--- config.mk ---
export PLATFORM = ihp-sg13g2
export DESIGN_NAME = pg_mmio_csr_bridge
export DESIGN_NICKNAME = d
export VERILOG_FILES = /design/src/rtl/pg_mmio_csr_bridge.sv
export SDC_FILE = /design/constraint.sdc
export NUM_CORES = 1
export LEC_CHECK = 0
export BUFFER_PORTS_ARGS = -buffer_cell sg13g2_buf_2
export CORE_MARGIN = 25
export CORE_UTILIZATION = 48
export CTS_CLUSTER_SIZE = 6
export DETAILED_ROUTE_END_ITERATION = 7
export PLACE_DENSITY_LB_ADDON = 0.3
export SETUP_SLACK_MARGIN = 0.5
export SLEW_MARGIN = 20
export SYNTH_ARGS = -nofsm -noshare
export SYNTH_HDL_FRONTEND = slang
export SYNTH_SLANG_ARGS = --single-unit
export TNS_END_PERCENT = 50
--- constraint.sdc ---
create_clock -name clk -period 1.4 [get_ports clk]
set_input_delay 0.14 -clock clk [delete_from_list [all_inputs] [get_ports clk]]
set_output_delay 0.14 -clock clk [all_outputs]
set_load 0.02 [all_outputs]
--- src/rtl/pg_mmio_csr_bridge.sv ---
// AXI4 MMIO (single-beat) to CSR request/acknowledge bridge, one transaction in flight.
// Optional error logging (err_cnt_o/err_addr_o) is enabled by defining PG_MMIO_CSR_ERR_LOG_EN.
module pg_mmio_csr_bridge #(
  parameter int ADDR_W      = 18,
  parameter int DATA_W      = 64,
  parameter int ID_W        = 9,
  parameter int TIMEOUT_CYC = 256
) (
  input  logic                clk,
  input  logic                rst_n,
  input  logic                awvalid_i,
  output logic                awready_o,
  input  logic [ID_W-1:0]     awid_i,
  input  logic [ADDR_W-1:0]   awaddr_i,
  input  logic [7:0]          awlen_i,
  input  logic [2:0]          awsize_i,
  input  logic                wvalid_i,
  output logic                wready_o,
  input  logic [DATA_W-1:0]   wdata_i,
  input  logic [DATA_W/8-1:0] wstrb_i,
  input  logic                wlast_i,
  output logic                bvalid_o,
  input  logic                bready_i,
  output logic [ID_W-1:0]     bid_o,
  output logic [1:0]          bresp_o,
  input  logic                arvalid_i,
  output logic                arready_o,
  input  logic [ID_W-1:0]     arid_i,
  input  logic [ADDR_W-1:0]   araddr_i,
  input  logic [7:0]          arlen_i,
  input  logic [2:0]          arsize_i,
  output logic                rvalid_o,
  input  logic                rready_i,
  output logic [ID_W-1:0]     rid_o,
  output logic [DATA_W-1:0]   rdata_o,
  output logic [1:0]          rresp_o,
  output logic                rlast_o,
  output logic                csr_wr_o,
  output logic                csr_rd_o,
  output logic [ADDR_W-1:0]   csr_addr_o,
  output logic [DATA_W-1:0]   csr_wdata_o,
  output logic [DATA_W/8-1:0] csr_wstrb_o,
  input  logic                csr_ack_i,
  input  logic [DATA_W-1:0]   csr_rdata_i
`ifdef PG_MMIO_CSR_ERR_LOG_EN
  ,
  output logic [15:0]         err_cnt_o,
  output logic [ADDR_W-1:0]   err_addr_o
`endif
);

  localparam int         STRB_W      = DATA_W / 8;
  localparam int         CNT_W       = $clog2(TIMEOUT_CYC);
  localparam logic [1:0] RESP_OKAY   = 2'b00;
  localparam logic [1:0] RESP_SLVERR = 2'b10;

  typedef enum logic [2:0] {
    IDLE, WR_DATA, WR_REQ, RD_REQ, WR_RSP, RD_RSP, WR_DRAIN
  } state_e;

  state_e              state_q, state_d;
  logic [ID_W-1:0]     id_q, id_d;
  logic [ADDR_W-1:0]   addr_q, addr_d;
  logic [DATA_W-1:0]   wdata_q, wdata_d;
  logic [STRB_W-1:0]   wstrb_q, wstrb_d;
  logic [DATA_W-1:0]   rdata_q, rdata_d;
  logic [1:0]          resp_q, resp_d;
  logic [CNT_W-1:0]    tmo_q, tmo_d;
  logic                wr_pri_q, wr_pri_d;

  logic                grant_aw, grant_ar, tmo_hit;
  logic                err_evt;
  logic [ADDR_W-1:0]   err_evt_addr;

  // Round-robin only matters under contention; wr_pri_q names the favoured side.
  assign grant_aw = awvalid_i && (!arvalid_i || wr_pri_q);
  assign grant_ar = arvalid_i && !grant_aw;
  assign tmo_hit  = (tmo_q == CNT_W'(TIMEOUT_CYC - 1));

  always_comb begin
    // NOTE: every variable gets its hold value first so no path can infer a latch.
    state_d      = state_q;
    id_d         = id_q;
    addr_d       = addr_q;
    wdata_d      = wdata_q;
    wstrb_d      = wstrb_q;
    rdata_d      = rdata_q;
    resp_d       = resp_q;
    tmo_d        = tmo_q;
    wr_pri_d     = wr_pri_q;
    err_evt      = 1'b0;
    err_evt_addr = addr_q;

    unique case (state_q)
      IDLE: begin
        tmo_d = '0;
        if (grant_aw) begin
          id_d     = awid_i;
          addr_d   = awaddr_i;
          wr_pri_d = 1'b0;
          state_d  = (awlen_i == 8'd0) ? WR_DATA : WR_DRAIN;
        end else if (grant_ar) begin
          id_d     = arid_i;
          addr_d   = araddr_i;
          rdata_d  = '0;
          wr_pri_d = 1'b1;
          if (arlen_i == 8'd0) begin
            state_d = RD_REQ;
          end else begin
            resp_d       = RESP_SLVERR;
            err_evt      = 1'b1;
            err_evt_addr = araddr_i;
            state_d      = RD_RSP;
          end
        end
      end
      WR_DATA: begin
        if (wvalid_i) begin
          wdata_d = wdata_i;
          wstrb_d = wstrb_i;
          state_d = WR_REQ;
        end
      end
      WR_DRAIN: begin
        if (wvalid_i && wlast_i) begin
          resp_d  = RESP_SLVERR;
          err_evt = 1'b1;
          state_d = WR_RSP;
        end
      end
      WR_REQ, RD_REQ: begin
        // An ack landing on the timeout cycle still completes the access normally.
        if (csr_ack_i) begin
          resp_d = RESP_OKAY;
          if (state_q == RD_REQ) begin
            rdata_d = csr_rdata_i;
            state_d = RD_RSP;
          end else begin
            state_d = WR_RSP;
          end
        end else if (tmo_hit) begin
          resp_d  = RESP_SLVERR;
          rdata_d = '0;
          err_evt = 1'b1;
          state_d = (state_q == RD_REQ) ? RD_RSP : WR_RSP;
        end else begin
          tmo_d = tmo_q + CNT_W'(1);
        end
      end
      WR_RSP:  if (bready_i) state_d = IDLE;
      RD_RSP:  if (rready_i) state_d = IDLE;
      default: state_d = IDLE;
    endcase
  end

  // NOTE: sequential state uses non-blocking assignments so all registers update together.
  always_ff @(posedge clk or negedge rst_n) begin
    if (!rst_n) begin
      state_q  <= IDLE;
      id_q     <= '0;
      addr_q   <= '0;
      wdata_q  <= '0;
      wstrb_q  <= '0;
      rdata_q  <= '0;
      resp_q   <= RESP_OKAY;
      tmo_q    <= '0;
      wr_pri_q <= 1'b1;
    end else begin
      state_q  <= state_d;
      id_q     <= id_d;
      addr_q   <= addr_d;
      wdata_q  <= wdata_d;
      wstrb_q  <= wstrb_d;
      rdata_q  <= rdata_d;
      resp_q   <= resp_d;
      tmo_q    <= tmo_d;
      wr_pri_q <= wr_pri_d;
    end
  end

  assign awready_o   = (state_q == IDLE) && grant_aw;
  assign arready_o   = (state_q == IDLE) && grant_ar;
  assign wready_o    = (state_q == WR_DATA) || (state_q == WR_DRAIN);
  assign bvalid_o    = (state_q == WR_RSP);
  assign bid_o       = id_q;
  assign bresp_o     = resp_q;
  assign rvalid_o    = (state_q == RD_RSP);
  assign rid_o       = id_q;
  assign rdata_o     = rdata_q;
  assign rresp_o     = resp_q;
  assign rlast_o     = (state_q == RD_RSP);
  assign csr_wr_o    = (state_q == WR_REQ);
  assign csr_rd_o    = (state_q == RD_REQ);
  assign csr_addr_o  = addr_q;
  assign csr_wdata_o = wdata_q;
  assign csr_wstrb_o = wstrb_q;

`ifdef PG_MMIO_CSR_ERR_LOG_EN
  logic [15:0]       err_cnt_q;
  logic [ADDR_W-1:0] err_addr_q;

  always_ff @(posedge clk or negedge rst_n) begin
    if (!rst_n) begin
      err_cnt_q  <= '0;
      err_addr_q <= '0;
    end else if (err_evt) begin
      if (err_cnt_q != 16'hFFFF) err_cnt_q <= err_cnt_q + 16'd1;
      err_addr_q <= err_evt_addr;
    end
  end

  assign err_cnt_o  = err_cnt_q;
  assign err_addr_o = err_addr_q;
`else
  logic unused_err_log;
  assign unused_err_log = ^{err_evt, err_evt_addr};
`endif

  // Beat size is irrelevant: every access is a full DATA_W word.
  logic unused_size;
  assign unused_size = ^{awsize_i, arsize_i};

endmodule

--- ihp-sg13g2_excerpts/config.mk ---
# Some lines of ihp-sg13g2/config.mk
# The design's config.mk overrides what is set with ?=.
export DONT_USE_CELLS += \
sg13g2_lgcp_1 \
sg13g2_sighold \
sg13g2_slgcp_1 \
sg13g2_dfrbp_2
export IO_PLACER_V ?= Metal2
export IO_PLACER_H ?= Metal3
export MIN_ROUTING_LAYER    ?= Metal2
export MAX_ROUTING_LAYER    ?= Metal5
--- ihp-sg13g2_excerpts/tech.lef ---
# Some lines of ihp-sg13g2/lef/sg13g2_tech.lef
LAYER Metal2
  TYPE ROUTING ;
  DIRECTION VERTICAL ;
  PITCH 0.48 ;
  WIDTH 0.20 ;
END Metal2
LAYER Metal3
  TYPE ROUTING ;
  DIRECTION HORIZONTAL ;
  PITCH 0.42 ;
  WIDTH 0.20 ;
END Metal3
LAYER Metal4
  TYPE ROUTING ;
  DIRECTION VERTICAL ;
  PITCH 0.48 ;
  WIDTH 0.20 ;
END Metal4
LAYER Metal5
  TYPE ROUTING ;
  DIRECTION HORIZONTAL ;
  PITCH 0.42 ;
  WIDTH 0.20 ;
END Metal5
# Some lines of ihp-sg13g2/lef/sg13g2_stdcell.lef
SITE CoreSite
  CLASS CORE ;
  SIZE 0.48 BY 3.78 ;
END CoreSite
--- ihp-sg13g2_excerpts/setRC.tcl ---
# Some lines of ihp-sg13g2/setRC.tcl
# Resistance in kohm and capacitance in pF, per um of wire. Final timing uses extracted values instead.
set_layer_rc -layer Metal2 -resistance 2.53519E-03 -capacitance 1.69121E-04
set_layer_rc -layer Metal3 -resistance 1.54329E-03 -capacitance 1.82832E-04
set_layer_rc -layer Metal4 -resistance 6.31424E-04 -capacitance 1.66454E-04
set_layer_rc -layer Metal5 -resistance 6.84051E-04 -capacitance 8.57431E-05
set_wire_rc -signal -resistance 2.07259E-03 -capacitance 1.73072E-04
set_wire_rc -clock -resistance 2.48603E-03 -capacitance 1.44812E-04
--- ihp-sg13g2_excerpts/cells.lib ---
/* Parts of the Liberty data used for synthesis and timing (excerpt, values as in the source). It
   holds, for a selection of cell families, the type with the most instances after synthesis of run
   1. Some cells of the worst setup path after layout of run 1 are included. Delay tables are given
   for some arcs of that path. Where several tables fit an arc's edges, the slowest sets its delay;
   tables that set no delay on this path are left out. The other tables are samples, cut to their
   first index points. Other cells, attributes and tables are omitted. */
/* ihp-sg13g2/lib/sg13g2_stdcell_typ_1p20V_25C.lib */
library (sg13g2_stdcell_typ_1p20V_25C) {
  delay_model : table_lookup;
  capacitive_load_unit (1,pf);
  leakage_power_unit : "1pW";
  time_unit : "1ns";
  voltage_unit : "1V";
  input_threshold_pct_fall : 50;
  input_threshold_pct_rise : 50;
  nom_temperature : 25;
  nom_voltage : 1.2;
  output_threshold_pct_fall : 50;
  output_threshold_pct_rise : 50;
  slew_lower_threshold_pct_fall : 20;
  slew_lower_threshold_pct_rise : 20;
  slew_upper_threshold_pct_fall : 80;
  slew_upper_threshold_pct_rise : 80;
  operating_conditions (sg13g2_stdcell_typ_1p20V_25C) {
    process : 1;
    temperature : 25;
    voltage : 1.2;
  }
  lu_table_template (TIMING_DELAY_7x7ds1) {
    variable_1 : input_net_transition;
    variable_2 : total_output_net_capacitance;
  }
  power_lut_template (passive_POWER_7x1ds1) {
    variable_1 : input_transition_time;
  }
  cell (sg13g2_a21oi_2) {
    area : 14.5152;
    pin (Y) {
      direction : "output";
      function : "!((A1*A2)+B1)";
      timing () {
        related_pin : "B1";
        timing_sense : negative_unate;
        timing_type : combinational;
        when : "(A1 * !A2)";
        cell_fall (TIMING_DELAY_7x7ds1) {
          index_1 ("0.0186, 0.0966, 0.174, 0.3294, 0.6408, 1.263, 2.5074");
          index_2 ("0.001, 0.0468, 0.078, 0.1296, 0.216, 0.36, 0.6");
          values ( \
            "0.0200406, 0.0739098, 0.108519, 0.165749, 0.261548, 0.421173, 0.687107", \
            "0.0394624, 0.119988, 0.157618, 0.216028, 0.3119, 0.471491, 0.737727", \
            "0.0497939, 0.154382, 0.198627, 0.262377, 0.360806, 0.520725, 0.786384", \
            "0.0622819, 0.205823, 0.262563, 0.340039, 0.450943, 0.616969, 0.883554", \
            "0.0789811, 0.281389, 0.358929, 0.461097, 0.599113, 0.792207, 1.0768", \
            "0.099006, 0.385669, 0.496649, 0.637281, 0.824483, 1.07112, 1.41148", \
            "0.121856, 0.518817, 0.680443, 0.886036, 1.14591, 1.48727, 1.9311" \
          );
        }
      }
    }
    pin (A1) {
      direction : "input";
      capacitance : 0.00581304;
      rise_capacitance : 0.00575811;
      fall_capacitance : 0.00586796;
    }
    pin (A2) {
      direction : "input";
      capacitance : 0.00608028;
      rise_capacitance : 0.00617136;
      fall_capacitance : 0.0059892;
    }
    pin (B1) {
      direction : "input";
      capacitance : 0.00564011;
      rise_capacitance : 0.00578165;
      fall_capacitance : 0.00549856;
    }
  }
  cell (sg13g2_and2_1) {
    area : 9.072;
    cell_leakage_power : 137.61;
    pin (X) {
      direction : "output";
      function : "(A*B)";
    }
    pin (A) {
      direction : "input";
      capacitance : 0.00254256;
      rise_capacitance : 0.00254437;
      fall_capacitance : 0.00254074;
    }
    pin (B) {
      direction : "input";
      capacitance : 0.00253612;
      rise_capacitance : 0.0025895;
      fall_capacitance : 0.00248274;
    }
  }
  cell (sg13g2_buf_1) {
    area : 7.2576;
    cell_leakage_power : 110.317;
    pin (X) {
      direction : "output";
      function : "A";
      timing () {
        related_pin : "A";
        timing_sense : positive_unate;
        timing_type : combinational;
        cell_rise (TIMING_DELAY_7x7ds1) {
          index_1 ("0.0186, 0.0966, 0.174, 0.3294, 0.6408, 1.263, 2.5074");
          index_2 ("0.001, 0.0234, 0.039, 0.0648, 0.108, 0.18, 0.3");
          values ( \
            "0.0497009, 0.115315, 0.158891, 0.230819, 0.350969, 0.551218, 0.884669", \
            "0.0829743, 0.149228, 0.192875, 0.26469, 0.385024, 0.585176, 0.91895", \
            "0.103788, 0.170779, 0.214343, 0.286279, 0.406452, 0.606907, 0.940268", \
            "0.132908, 0.202704, 0.246186, 0.317797, 0.437829, 0.63809, 0.971759", \
            "0.172056, 0.249008, 0.292117, 0.363637, 0.483223, 0.683356, 1.01661", \
            "0.224761, 0.315172, 0.358203, 0.429152, 0.5489, 0.747993, 1.08054", \
            "0.295565, 0.406667, 0.45348, 0.525325, 0.64542, 0.845755, 1.1786" \
          );
        }
      }
    }
    pin (A) {
      direction : "input";
      capacitance : 0.00226339;
      rise_capacitance : 0.00229273;
      fall_capacitance : 0.00223405;
    }
  }
  cell (sg13g2_dfrbpq_1) {
    area : 48.9888;
    cell_leakage_power : 510.516;
    pin (Q) {
      direction : "output";
      function : "IQ";
    }
    pin (CLK) {
      direction : "input";
      capacitance : 0.00276968;
      rise_capacitance : 0.00296935;
      fall_capacitance : 0.00253673;
      internal_power () {
        rise_power (passive_POWER_7x1ds1) {
          index_1 ("0.0186, 0.0966, 0.174");
          values ( \
            "0.0110468, 0.0106605, 0.0106869" \
          );
        }
      }
    }
    pin (D) {
      direction : "input";
      capacitance : 0.00141962;
      rise_capacitance : 0.00140953;
      fall_capacitance : 0.00142972;
    }
    pin (RESET_B) {
      direction : "input";
      capacitance : 0.00508666;
      rise_capacitance : 0.00509659;
      fall_capacitance : 0.00507838;
    }
    ff (IQ,IQN) {
      clear : "RESET_B'";
      clocked_on : "CLK";
      next_state : "D";
    }
  }
  cell (sg13g2_dfrbpq_2) {
    area : 50.8032;
    pin (Q) {
      direction : "output";
      function : "IQ";
      timing () {
        related_pin : "CLK";
        timing_sense : non_unate;
        timing_type : rising_edge;
        cell_fall (TIMING_DELAY_7x7ds1) {
          index_1 ("0.0186, 0.0966, 0.174, 0.3294, 0.6408, 1.263, 2.5074");
          index_2 ("0.001, 0.0468, 0.078, 0.1296, 0.216, 0.36, 0.6");
          values ( \
            "0.166796, 0.229169, 0.264228, 0.321604, 0.417295, 0.576601, 0.841756", \
            "0.204373, 0.266674, 0.301771, 0.359087, 0.454836, 0.614001, 0.879566", \
            "0.229688, 0.291984, 0.327085, 0.384473, 0.480137, 0.639458, 0.904642", \
            "0.266348, 0.328652, 0.363775, 0.42114, 0.516847, 0.676008, 0.941281", \
            "0.317347, 0.379652, 0.414753, 0.472102, 0.567793, 0.727, 0.992259", \
            "0.386113, 0.448498, 0.483598, 0.540978, 0.636648, 0.795895, 1.06114", \
            "0.47277, 0.535037, 0.570129, 0.627507, 0.723248, 0.882508, 1.14765" \
          );
        }
      }
    }
    pin (CLK) {
      direction : "input";
      capacitance : 0.00277906;
      rise_capacitance : 0.00297907;
      fall_capacitance : 0.00254571;
    }
    pin (D) {
      direction : "input";
      capacitance : 0.00142328;
      rise_capacitance : 0.00141333;
      fall_capacitance : 0.00143324;
    }
    pin (RESET_B) {
      direction : "input";
      capacitance : 0.00513072;
      rise_capacitance : 0.00514108;
      fall_capacitance : 0.00512209;
    }
    ff (IQ,IQN) {
      clear : "RESET_B'";
      clocked_on : "CLK";
      next_state : "D";
    }
  }
  cell (sg13g2_mux2_1) {
    area : 18.144;
    cell_leakage_power : 246.339;
    pin (X) {
      direction : "output";
      function : "(!S*A0)+(S*A1)";
    }
    pin (A0) {
      direction : "input";
      capacitance : 0.00278055;
      rise_capacitance : 0.00282301;
      fall_capacitance : 0.00273808;
    }
    pin (A1) {
      direction : "input";
      capacitance : 0.00288461;
      rise_capacitance : 0.0029269;
      fall_capacitance : 0.00284232;
    }
    pin (S) {
      direction : "input";
      capacitance : 0.00505031;
      rise_capacitance : 0.00509659;
      fall_capacitance : 0.00500403;
    }
  }
}
---- After elaboration in Yosys (flattened, before gate mapping) ----
Index checks and enable logic that the tools add are counted.
word-level totals
  bits in registers ....................... 177
  output and inout port bits .............. 184
  input bits .............................. 221
  word-level logic and storage cells ...... 85
cells by class
  muxes and demuxes ....................... 34
  equal/unequal tests ..................... 19
  reduce and logical (&&, ||, !) cells .... 22
  $add $sub $neg .......................... 1
operators with widths
  kind                                                             number
  64-bit two-way mux                                               5
  64-bit case mux with 2 select lines                              1
  18-bit two-way mux                                               2
  3-bit two-way mux                                                10
  9-bit two-way mux                                                2
  3-bit case mux with 6 select lines                               1
  8-bit zero test                                                  2
  8-bit two-way mux                                                2
  2-bit != test, second input constant                             8
  8-bit case mux with 2 select lines                               1
  2-bit two-way mux                                                6
  6-bit AND reduction                                              2
  3-bit == test, second input constant                             3
  3-bit != test, second input constant                             3
  8-bit by 1-bit adder with 8-bit output, second input constant    1
  8-bit == test, second input constant                             1
  3-bit by 2-bit == test with 1-bit output, second input constant  2
  2-bit case mux with 3 select lines                               1
  1-bit logical AND                                                5
  5-bit AND reduction                                              1
  2-bit AND reduction                                              2
  2-bit nonzero test                                               2
  3-bit by 1-bit == test with 1-bit output, second input constant  1
  3-bit zero test                                                  1
  other kinds (7)                                                  11

---- Depth between registers and ports, before layout ----
Gate-level depths: netlist of run 1.
  depth in word-level cells ............... 8
  depth in mapped cells ................... 9
  mapped depth without buffers ............ 5

---- Least setup slack after synthesis of run 1 ----
Ideal clock, no wire load.
  kind .................................... reg2reg
  start point ............................. register tmo_q[0]
  end point ............................... register rdata_q[10], in the netlist rdata_o[10]
  stages on the path, launching flop included .. 9
  path slack .............................. 0.229 ns
  data required time ...................... 1.281 ns
  path buffers ............................ 3
  arrival time ............................ 1.052 ns
  setup time .............................. 0.119 ns
  period minus slack after synthesis ...... 1.171 ns
  cell sequence ........................... dfrbpq_1 > buf_16 > nand4_1 > or2_1 > a22oi_1 > nand2_2 > buf_16 > buf_16 > mux2_1
on the way
  longest elaborated chain between the ends .. 3
RTL lines
  item                                  RTL line  RTL
  start, declared                       68        logic [CNT_W-1:0] tmo_q, tmo_d;
  start signal, assigned                176       tmo_q <= tmo_d;
  8-bit == test                         78        assign tmo_hit = (tmo_q == CNT_W'(TIMEOUT_CYC - 1));
  3-bit != test (no source line)        n/a
  5-bit AND reduction (no source line)  n/a
  end signal, assigned                  174       rdata_q <= rdata_d;
  end, declared                         66        logic [DATA_W-1:0] rdata_q, rdata_d;
No other way between the ends.
A chain may end at the register's enable or synchronous reset.

---- Final worst setup path of run 1 ----
  start point ............................. register state_q[0]
  end point ............................... register tmo_q[7]
on the way
  longest elaborated chain between the ends .. 4
  elaborated cells on any way between the ends .. 9
  classes of those cells .................. eq/ne (4); mux (1); reduce/logical (4)
RTL lines
  item                                                                         RTL line  RTL
  start, declared                                                              61        state_e state_q, state_d;
  start signal, assigned                                                       169       state_q <= state_d;
  3-bit by 2-bit == test with 1-bit output                                     94        unique case (state_q)
  2-bit OR reduction                                                           94
  2-bit != test (no source line) / 2-bit nonzero test (equally long branches)  n/a
  3-bit AND reduction (no source line)                                         n/a
Parallel ways exist; a longest one is shown, timed or not.

---- The excerpt's cells in the synthesized netlist of run 1 ----
cells by type
  cell type         number  total area (um^2)
  mux2_1            192     3483.6
  dfrbpq_1          176     8622.0
  and2_1            71      644.1
  buf_1             18      130.6
  other types (25)  130     1585.7
  total             587     14466.1

---- Slew, load and delay along the final worst setup path of run 1 ----
Loads are pin plus wire capacitance. Wire resistance can move a delay away from a plain table lookup.
launch
  kind .................................... reg2reg
  launch clock arrival .................... 0.3670 ns
arcs
  cell type  pins    transitions  wire delay to the input (ns)  input slew (ns)  fanout  load capacitance (pF)  cell delay (ns)
  dfrbpq_2   CLK->Q  rise->fall   0.0000                        0.0268           3       0.0201                 0.1966
  buf_8      A->X    fall->fall   0.0004                        0.0435           3       0.0182                 0.0809
  nor3_2     A->Y    fall->rise   0.0003                        0.0230           2       0.0102                 0.1124
  buf_1      A->X    rise->rise   0.0000                        0.0982           1       0.0061                 0.0986
  buf_1      A->X    rise->rise   0.0001                        0.0366           1       0.0082                 0.0784
  buf_1      A->X    rise->rise   0.0001                        0.0423           1       0.0077                 0.0795
  buf_1      A->X    rise->rise   0.0002                        0.0408           1       0.0040                 0.0679
  buf_1      A->X    rise->rise   0.0000                        0.0267           1       0.0060                 0.0678
  buf_2      A->X    rise->rise   0.0000                        0.0337           1       0.0106                 0.0781
  buf_1      A->X    rise->rise   0.0002                        0.0331           1       0.0042                 0.0654
  buf_1      A->X    rise->rise   0.0000                        0.0273           1       0.0054                 0.0663
  buf_1      A->X    rise->rise   0.0001                        0.0314           1       0.0051                 0.0671
  buf_2      A->X    rise->rise   0.0001                        0.0304           1       0.0136                 0.0809
  a21oi_2    B1->Y   rise->fall   0.0003                        0.0384           1       0.0039                 0.0289
end of the path
  arrival time ............................ 1.5376 ns
  data required time ...................... 1.6502 ns
  path slack .............................. 0.1126 ns

==> impl_metrics.ini, run 1 <==
[timing]
post_route_clock_period_utilization_pct = 92.0
finalHoldViolations = 0
worst_slew_margin_relative_to_its_limit_pct = 87.1
final_critical_delay_including_setup_and_external_delays_ps = 1290
final.hold.worst_slack_ps = 11.5
worst_slew_pin_slew_ps = 324
setup_violations = 0
drv_fanout = 1
finalSetupTns_ps = 0
fmax_mhz = 777
rsz0062_at_grt = yes
skew_ps = 11.5
finalMaxSlewViolations = 0

[final_layout]
postLayoutCellArea_sq_mm = 0.0221
diodes = 0
num-nets-final = 1433
multi_input_comb_area_sq_mm = 0.00505
finalNonFillerCells = 1226
final_core_utilization_pct = 75.2
regArea_sq_mm = 0.00864
areaGrowthSynthToFinish_pct = 52.7
layout_common_cells = 416 x buf_2, 192 x mux2_1, 166 x dfrbpq_1, 96 x buf_1, 73 x dlygate4sd3_1
post_route_cells_drive_above_1_share_pct = 43.8
mostFrequentLayoutCell = buf_2
filler_cells_inserted = 1121

[routing]
drt_iter0_drc = 396
sum_of_routed_wire_segments_on_metal2_mm = 22.3
post_drt_via_cell_ratio = 5.58
routed-via-count = 6837
drt.antenna.violating_nets = 0
totalWireLength_mm = 43.7
dr.pass1.iters = 4
drc = 0
detailroute.wirelength.metal3_mm = 19.7
routed-wl-metal4_mm = 1.67
detail_route.wl_per_cell_microns = 35.6

[outcome]
outcome = finished, violations left
violations = max-fanout violations

[setup_path]
cp.arrival_ps = 1540
crit_path_cell_trace = buf_8 > nor3_2 > buf_1 > buf_1 > buf_1 > buf_1 > buf_1 > buf_2 > buf_1 > buf_1 > buf_1 > buf_2 > a21oi_2
critPathMaxFanout = 3
worstSetupEndpointType = flip-flop
delay_of_the_slowest_critical_path_stage_ps = 200
cell_type_group_with_the_largest_total_delay_on_the_critical_path = buffers and inverters
critical_path_required_ps = 1650
crit_buf_inv = 11
slowest_stage = dfrbpq_2
worst_setup_path_start_kind = flip-flop
critical-path-top-cell-by-count = buf_1
timing_worst_setup_path_type = flip-flop to flip-flop

[synth]
total_standard_cell_area_after_synthesis_sq_mm = 0.0145
seq_area_frac_synth_pct = 59.6
postSynthAreaPerCell_sq_um = 24.6
synth-warning-count = 1
synth.lib_cells_used.distinct = 29
synthesized_instance_count = 587
synth-seq-cells = 176

[pwr]
clockPowerShare_pct = 22.8
power_switching_uw = 5770
power.share.sequential_pct = 44.9
power.share.combinational_pct = 32.3
p_leak_uw = 0.698
worst_ir_drop_vdd_v = 0.0201
power-per-cell-area_mw_per_mm2 = 1010
cell_internal_pwr_uw = 16500
sw_frac_of_total_pct = 25.9

[die]
placementRows = 45
inserted_tap_cell_count = 0
dieWidth_microns = 224
initial_utilization_pct = 49.2
floorplan.die.height_microns = 224
boundaryPins = 405
floorplan_core_area_sq_mm = 0.0294
die-area_sq_mm = 0.0500

[flow_run]
number_of_violations_of_the_max_capacitance_limit = 0

[grt]
first_global_vias = 7172
number_of_antenna_violations_at_the_first_check_in_global_routing = 0
grt_max_degree = 17
globalRouteTotalUtil_pct = 10.9
overflow = 0
grt_pass1_wl_mm = 60.2

[cts]
insertion_delay_to_the_later_sink_of_the_worst_skew_pair_ps = 370
clkSlewWorstSetupHoldPaths_ps = 30
tritoncts = done
cts.sink_count = 176
cts-root-buf = buf_8
cts.path.max_buffers = 3
number_of_cts_inserted_buffers = 49
htree_num_levels = 5

[placement]
placement.cell_area_sq_mm = 0.0181
port-buffer-count = 396
dp_cells = 1032
dp_hpwl_mm = 30.7
gp_routability_congestion = 0.608

[min_path]
hold_class = input port to flip-flop
power groups by stage:
stage / combinational (uW) / sequential (uW) / clock (uW)
final: 7190 / 10000 / 5070
after global routing: 7560 / 10100 / 5340
after CTS: 6530 / 9930 / 5070
after detailed placement: 5960 / 9980 / 0
after global placement: 5950 / 9930 / 0
after floorplan: 3210 / 10800 / 0
layer usage:
metal   up-vias  GRT usage, %  part of all wire [%]
Metal5        -             0                 0.016
Metal4        2         0.689                   3.8
Metal3      188          17.7                    45
Metal2     3214          26.0                    51
Metal1     3433             -                     -
per-stage QoR:
stage                     setup WS (ps)  power, uW
after global placement             96.8      15900
after CTS                           191      21500
final                               113      22300
after detailed placement           64.9      15900
after global routing               64.0      23000
after floorplan                     265      14000
synth_stat cells:
| cell type | count | share of area, % |
|---|---|---|
| nand2b_1 | 8 | 0.50 |
| nand4_1 | 3 | 0.23 |
| inv_1 | 5 | 0.19 |
| buf_1 | 18 | 0.90 |
| o21ai_1 | 17 | 1.1 |
| a22oi_1 | 3 | 0.22 |
| buf_2 | 16 | 1.0 |
| or2_1 | 2 | 0.13 |
| nand3_1 | 3 | 0.19 |
| tielo | 1 | 0.050 |
| dfrbpq_1 | 176 | 60 |
| nor2b_2 | 2 | 0.18 |
| nand2_2 | 1 | 0.075 |
| a21o_1 | 4 | 0.35 |
| a221oi_1 | 1 | 0.10 |
| buf_4 | 2 | 0.20 |
| nand2_1 | 12 | 0.60 |
| nor3_1 | 5 | 0.31 |
| nor4_1 | 4 | 0.30 |
| nand3b_1 | 2 | 0.18 |
| a21oi_1 | 6 | 0.38 |
| nor2_1 | 14 | 0.70 |
| mux2_1 | 192 | 24 |
| and2_1 | 71 | 4.5 |
| nor2_2 | 2 | 0.15 |
| and4_1 | 1 | 0.10 |
| buf_16 | 9 | 2.8 |
| buf_8 | 5 | 0.82 |
| nor2b_1 | 2 | 0.13 |
repair_timing:
item | 4_1_cts | 5_1_grt
setup buffers | 33 | 23
hold endpoints to repair | 73 | 0
setup endpoints to repair | 184 | 183
gates resized for setup | 65 | 44
hold buffers | 73 | 0
pin swaps | 8 | 14
cloned | 0 | 0
layout make-up:
cell class | count | area share, %
Sequential cell | 176 | 39.1
Timing Repair Buffer | 623 | 30.6
Multi-Input combinational cell | 355 | 22.9
Clock buffer | 49 | 6.81
Clock inverter | 16 | 0.394
Inverter | 5 | 0.140
Tie cell | 2 | 0.0657
registers in the layout (all words and copies together), names as in the netlist:
name         count
csr_wdata_o     64
rdata_o         64
csr_addr_o      18
bid_o            9
csr_wstrb_o      8
tmo_q            8
state_q          3
bresp_o          1
wr_pri_q         1
worst min-delay path, cell delays in order:
cell	delay, ps
buf_2	90
nand2b_1	60
o21ai_1	60
worst paths after layout:
check	from	to	slack, ps	cells past startpoint
worst max-delay path	state_q[0]	tmo_q[7]	110	13
worst min-delay path	awvalid_i	wr_pri_q	10	3
worst max register to register	state_q[0]	tmo_q[7]	110	13
worst min register to register	wr_pri_q	wr_pri_q	310	2
max in group asynchronous	rst_n	rdata_o[45]	770	4
min in group asynchronous	rst_n	rdata_o[24]	220	3
logic make-up after synthesis:
| group | Yosys count | synth area share, % |
|---|---|---|
| mux | 192 | 24.1 |
| flops | 176 | 59.6 |
| simple gates | 132 | 8.22 |
| buf+inv | 55 | 5.93 |
| compound gates | 31 | 2.12 |
| other cells | 1 | 0.0502 |
(Power assumes the default switching activity.)
==> run 2, diff against run 1 <==
--- a/config.mk
+++ b/config.mk
@@ -11,6 +11,7 @@
 export CTS_CLUSTER_SIZE = 6
 export DETAILED_ROUTE_END_ITERATION = 7
 export PLACE_DENSITY_LB_ADDON = 0.3
+export RECOVER_POWER = 50
 export SETUP_SLACK_MARGIN = 0.5
 export SLEW_MARGIN = 20
 export SYNTH_ARGS = -nofsm -noshare
==> run 2 against run 1 <==
  * The run still ends with max-fanout violations unresolved
  * Count of clock-buffer cells in the layout unchanged
  * Flip-flop and latch count unchanged
  * Combinational power decreased by 2.8%
  * Wire length decreased by 0.36%
  * Clock power about the same
  * Critical endpoint unchanged
  * Largest power group unchanged
  * Highest routed layer is now Metal4
==> impl_metrics.ini, run 2 (synthesis gave the netlist of run 1 again) <==
[placement]
dp_cells = 1032
port-buffer-count = 396
dp_worst_setup_slack_ps = 64.9
gp_routability_congestion = 0.608
dp_hpwl_mm = 30.7

[timing]
finalHoldViolations = 0
setup_violations = 0
drv_fanout = 1
final.hold.worst_slack_ps = 15.6
fmax_mhz = 778
finalSetupTns_ps = 0
fin_ws_ps = 115
skew_ps = 8.97
worst_slew_margin_relative_to_its_limit_pct = 87.1
rsz0062_at_grt = yes
finalMaxSlewViolations = 0
final_critical_delay_including_setup_and_external_delays_ps = 1290
post_route_clock_period_utilization_pct = 91.8
worst_slew_pin_slew_ps = 323

[final_layout]
num-nets-final = 1433
finalNonFillerCells = 1226
post_route_cells_drive_above_1_share_pct = 36.1
areaGrowthSynthToFinish_pct = 51.5
mostFrequentLayoutCell = buf_2
filler_cells_inserted = 1178
layout_common_cells = 321 x buf_2, 192 x mux2_1, 191 x buf_1, 166 x dfrbpq_1, 73 x dlygate4sd3_1
diodes = 0

[routing]
routed-via-count = 6825
drt_iter0_drc = 389
dr.pass1.iters = 4
drc = 0
totalWireLength_mm = 43.5
post_drt_via_cell_ratio = 5.57
detail_route.wl_per_cell_microns = 35.5
drt.antenna.violating_nets = 0

[setup_path]
worst-r2r-cell-count = 13
reg2reg_to = tmo_q[7]
r2r-start = state_q[0]
worstSetupEndpointType = flip-flop
critical_path_required_ps = 1650
timing_worst_setup_path_type = flip-flop to flip-flop
worstSetupStartpoint = state_q[0]
worst_setup_path_start_kind = flip-flop
critPathMaxFanout = 3
reg2reg_setup_slack_ps = 110
cp.arrival_ps = 1530

[grt]
grt_pass1_wl_mm = 60.2
overflow = 0
globalRouteTotalUtil_pct = 10.9
first_global_vias = 7172
grt_max_degree = 17
number_of_antenna_violations_at_the_first_check_in_global_routing = 0

[pwr]
p_leak_uw = 0.694
worst_ir_drop_vdd_v = 0.0202
power-per-cell-area_mw_per_mm2 = 1010

[die]
die-area_sq_mm = 0.0500
dieWidth_microns = 224
boundaryPins = 405
inserted_tap_cell_count = 0
placementRows = 45
initial_utilization_pct = 49.2
floorplan.die.height_microns = 224
floorplan_core_area_sq_mm = 0.0294

[cts]
cts-root-buf = buf_8
clkSlewWorstSetupHoldPaths_ps = 30
tritoncts = done
cts.path.max_buffers = 3
htree_num_levels = 5
cts.sink_count = 176
number_of_cts_inserted_buffers = 49
insertion_delay_to_the_later_sink_of_the_worst_skew_pair_ps = 370

[outcome]
outcome = finished, violations left
violations = max-fanout violations

[flow_run]
number_of_violations_of_the_max_capacitance_limit = 0

[min_path]
min_delay_path_depth = 3
source_of_the_worst_hold_timing_path = awvalid_i
min_to = wr_pri_q
hold_class = input port to flip-flop
## run 2: critical path: stages, from the launching register on
cell,delay (ps)
dfrbpq_2,200
buf_8,80
nor3_2,110
buf_1,100
buf_1,80
buf_1,80
buf_1,70
buf_1,70
buf_2,80
buf_1,70
buf_1,70
buf_1,70
buf_2,80
a21oi_2,30
## run 2: cell type report
type / count / area [sq um] / area share, %
clock inverters: 16 / 87.1 / 0.397
tie cells: 2 / 14.5 / 0.0662
clock buffers: 49 / 1500 / 6.86
repair buffers: 623 / 6590 / 30.1
multi-input cells: 355 / 5050 / 23.0
inverters: 5 / 30.8 / 0.141
flip-flops and latches: 176 / 8640 / 39.4
## run 2: worst max-delay path by stage
| stage | depth (start not counted) | endpoint |
|---|---|---|
| final | 13 | tmo_q[7] |
| after CTS | 5 | arready_o |
| after floorplan | 8 | rdata_o[10] |
| after global placement | 7 | rdata_o[32] |
| after detailed placement | 7 | rdata_o[31] |
| after global routing | 6 | arready_o |
## run 2: power by group
group | total (uW) | switching [uW] | internal, uW
Combinational | 6990 | 3410 | 3580
Clock | 5060 | 1640 | 3420
Sequential | 9990 | 681 | 9310
## run 2: through the flow
step / instance area, sq um / util (%) / total power, uW
finish: 21900 / 74.6 / 22000
CTS: 21600 / 73.5 / 21500
global route: 21900 / 74.6 / 22800
detailed placement: 18100 / 61.7 / 15900
global placement: 18100 / 61.7 / 15900
floorplan: 14600 / - / 14000
## run 2: timing repair
action | CTS | global route
hold endpoints to repair | 73 | 0
pin swaps | 8 | 14
hold buffers | 73 | 0
endpoints found under the setup margin | 184 | 183
resized for setup | 65 | 44
setup buffers | 33 | 23
## run 2: metal layers
metal / vias up / global-route usage, % / wire (microns)
Metal1: 3429 / - / -
Metal2: 3208 / 26.0 / 22000
Metal3: 188 / 17.7 / 19700
Metal4: 0 / 0.689 / 1830
Metal5: - / 0 / 0
==> run 3, diff against run 2 <==
--- a/config.mk
+++ b/config.mk
@@ -5,6 +5,7 @@
 export SDC_FILE = /design/constraint.sdc
 export NUM_CORES = 1
 export LEC_CHECK = 0
+export ABC_AREA = 1
 export BUFFER_PORTS_ARGS = -buffer_cell sg13g2_buf_2
 export CORE_MARGIN = 25
 export CORE_UTILIZATION = 48
==> run 3 against run 2 <==
  * The flow finishes with violations (max-fanout violations, negative setup slack)
  * Worst hold slack improved by 21 ps
  * First-iteration DRC count grew to 2.7 times the previous value
  * Global-route usage rose by 2.9 points
  * Final cell count grew 22%
  * Wire length grew 38%
  * Critical endpoint is now rdata_o[54]
  * Final area grew 11%
  * Count of clock-buffer cells in the layout did not move
  * Synthesized area shrank 0.85%
==> impl_metrics.ini, run 3 <==
[placement]
dp_hpwl_mm = 31.7
dp_cells = 1198
gp_routability_congestion = 0.606
placement.cell_area_sq_mm = 0.0182
port-buffer-count = 396

[routing]
detailroute.wirelength.metal3_mm = 23.6
dr.pass1.iters = 5
routed-via-count = 9462
sum_of_routed_wire_segments_on_metal2_mm = 30.1
drc = 0
routed-wl-metal4_mm = 6.11
detail_route.wl_per_cell_microns = 40.1
post_drt_via_cell_ratio = 6.34
drt.antenna.violating_nets = 0
drt_iter0_drc = 1036
totalWireLength_mm = 59.8

[die]
boundaryPins = 405
die-area_sq_mm = 0.0497
initial_utilization_pct = 48.9
floorplan.die.height_microns = 223
placementRows = 45
inserted_tap_cell_count = 0
floorplan_core_area_sq_mm = 0.0293
dieWidth_microns = 223

[outcome]
violations = max-fanout violations, negative setup slack
outcome = finished, violations left

[final_layout]
finalNonFillerCells = 1492
layout_common_cells = 323 x buf_2, 204 x buf_1, 170 x dfrbpq_1, 142 x dlygate4sd3_1, 135 x nand2_1
areaGrowthSynthToFinish_pct = 70.4
diodes = 0
postLayoutCellArea_sq_mm = 0.0244
final_core_utilization_pct = 83.4
mostFrequentLayoutCell = buf_2
post_route_cells_drive_above_1_share_pct = 36.7
num-nets-final = 1699

[grt]
globalRouteTotalUtil_pct = 13.7
grt_pass1_wl_mm = 73.7
grt_max_degree = 17
first_global_vias = 8671
number_of_antenna_violations_at_the_first_check_in_global_routing = 0
overflow = 0

[timing]
setup_violations = 1
fmax_mhz = 708
final.hold.worst_slack_ps = 36.6
worst_slew_pin_slew_ps = 268
skew_ps = 15.0
finalMaxSlewViolations = 0
drv_fanout = 1
worst_slew_margin_relative_to_its_limit_pct = 89.3
finalHoldViolations = 0
final_critical_delay_including_setup_and_external_delays_ps = 1410
post_route_clock_period_utilization_pct = 101
fin_ws_ps = -11.6
rsz0062_at_grt = yes

[synth]
synth-warning-count = 1
postSynthAreaPerCell_sq_um = 19.4
synth_top_cell_area_share_pct = 60.1
synth.lib_cells_used.distinct = 29
synthFlopType = dfrbpq_1
synthDominantAreaCellType = dfrbpq_1
synthesized_instance_count = 740
total_standard_cell_area_after_synthesis_sq_mm = 0.0143
synth-seq-cells = 176
synth_most_common_cell = dfrbpq_1
synth.top_cells.by_area = dfrbpq_1 60%, mux2_1 9.1%, nand2_1 8.3%, o21ai_1 6.5%, buf_16 2.5%
yosys-top-cells-count = 176 x dfrbpq_1, 165 x nand2_1, 103 x o21ai_1
seq_area_frac_synth_pct = 60.1

[cts]
insertion_delay_to_the_later_sink_of_the_worst_skew_pair_ps = 390
cts-root-buf = buf_8
number_of_cts_inserted_buffers = 49
tritoncts = done
cts.path.max_buffers = 3
clkSlewWorstSetupHoldPaths_ps = 30
cts.sink_count = 176
htree_num_levels = 5

[setup_path]
timing_worst_setup_path_type = flip-flop to flip-flop
cp.arrival_ps = 1640
worstSetupEndpointType = flip-flop
crit_path_cell_trace = buf_1 > a21oi_1 > nor2b_1 > inv_1 > a21oi_2 > nand2_2 > buf_2 > buf_8 > buf_4 > buf_16 > nand2_1 > o21ai_1
slowest_stage = dfrbpq_2
delay_of_the_slowest_critical_path_stage_ps = 210
reg2reg_setup_slack_ps = -10
critPathMaxFanout = 7
critical_path_required_ps = 1630
worst_setup_path_start_kind = flip-flop

[pwr]
power-per-cell-area_mw_per_mm2 = 1040
p_leak_uw = 0.611
worst_ir_drop_vdd_v = 0.0141

[flow_run]
number_of_violations_of_the_max_capacitance_limit = 0

[min_path]
hold_class = input port to flip-flop
-- run 3: repair_timing --
action | CTS | global route
hold buffers | 142 | 0
setup endpoints to repair | 184 | 206
cloned | 0 | 0
pin swaps | 42 | 38
setup buffers | 45 | 42
resized for setup | 131 | 112
endpoints found under the hold margin | 142 | 0
-- run 3: path summary, 6_finish.rpt --
check,depth (start not counted),to,start
setup / recovery,12,rdata_o[54],state_q[0]
hold / removal,4,csr_addr_o[17],araddr_i[17]
setup reg to reg,12,rdata_o[54],state_q[0]
hold reg to reg,2,rdata_o[31],rdata_o[31]
max in group asynchronous,3,csr_wdata_o[46],rst_n
min in group asynchronous,2,rdata_o[25],rst_n
-- run 3: power breakdown --
part | switching, uW | internal (uW)
sequential | 889 | 9420
combinational | 4960 | 4970
clock | 1830 | 3430
total | 7670 | 17800
-- run 3: through the flow --
step	power [uW]	worst slack (ps)	setup TNS (ps)
2_1_floorplan	14300	181	0
3_3_place_gp	16200	102	0
3_5_place_dp	16400	35.5	0
4_1_cts	23200	139	0
5_1_grt	26300	-67.4	-152
6_report	25500	-11.6	-11.6
-- run 3: logic make-up after synthesis --
logic type / share of synthesized area (%)
compound gates: 9.12
mux: 9.11
flops: 60.1
other cells: 0.0506
xor+xnor: 0.101
simple gates: 14.4
buf+inv: 7.11
-- run 3: cell type report --
class / count / area, sq um
fill: 891 / 4880
multi-input combinational: 482 / 5030
clock inverter: 16 / 87.1
inverter: 22 / 147
timing repair buffer: 745 / 9020
tie: 2 / 14.5
sequential: 176 / 8630
clock buffer: 49 / 1500
-- run 3: routing by layer --
metal	part of all wire (%)	up-vias	GRT usage, %
Metal5	0.15	-	0
Metal4	10	20	1.94
Metal3	39	737	19.9
Metal2	50	4615	35.0
Metal1	-	4090	-
-- run 3: critical path, delay by kind of cell (launching register included) --
kind | cells | cell delay, ps
AND/OR/NAND/NOR | 3 | 280
flip-flops | 1 | 210
buffers and inverters | 6 | 510
AO/OA/AOI/OAI | 3 | 280
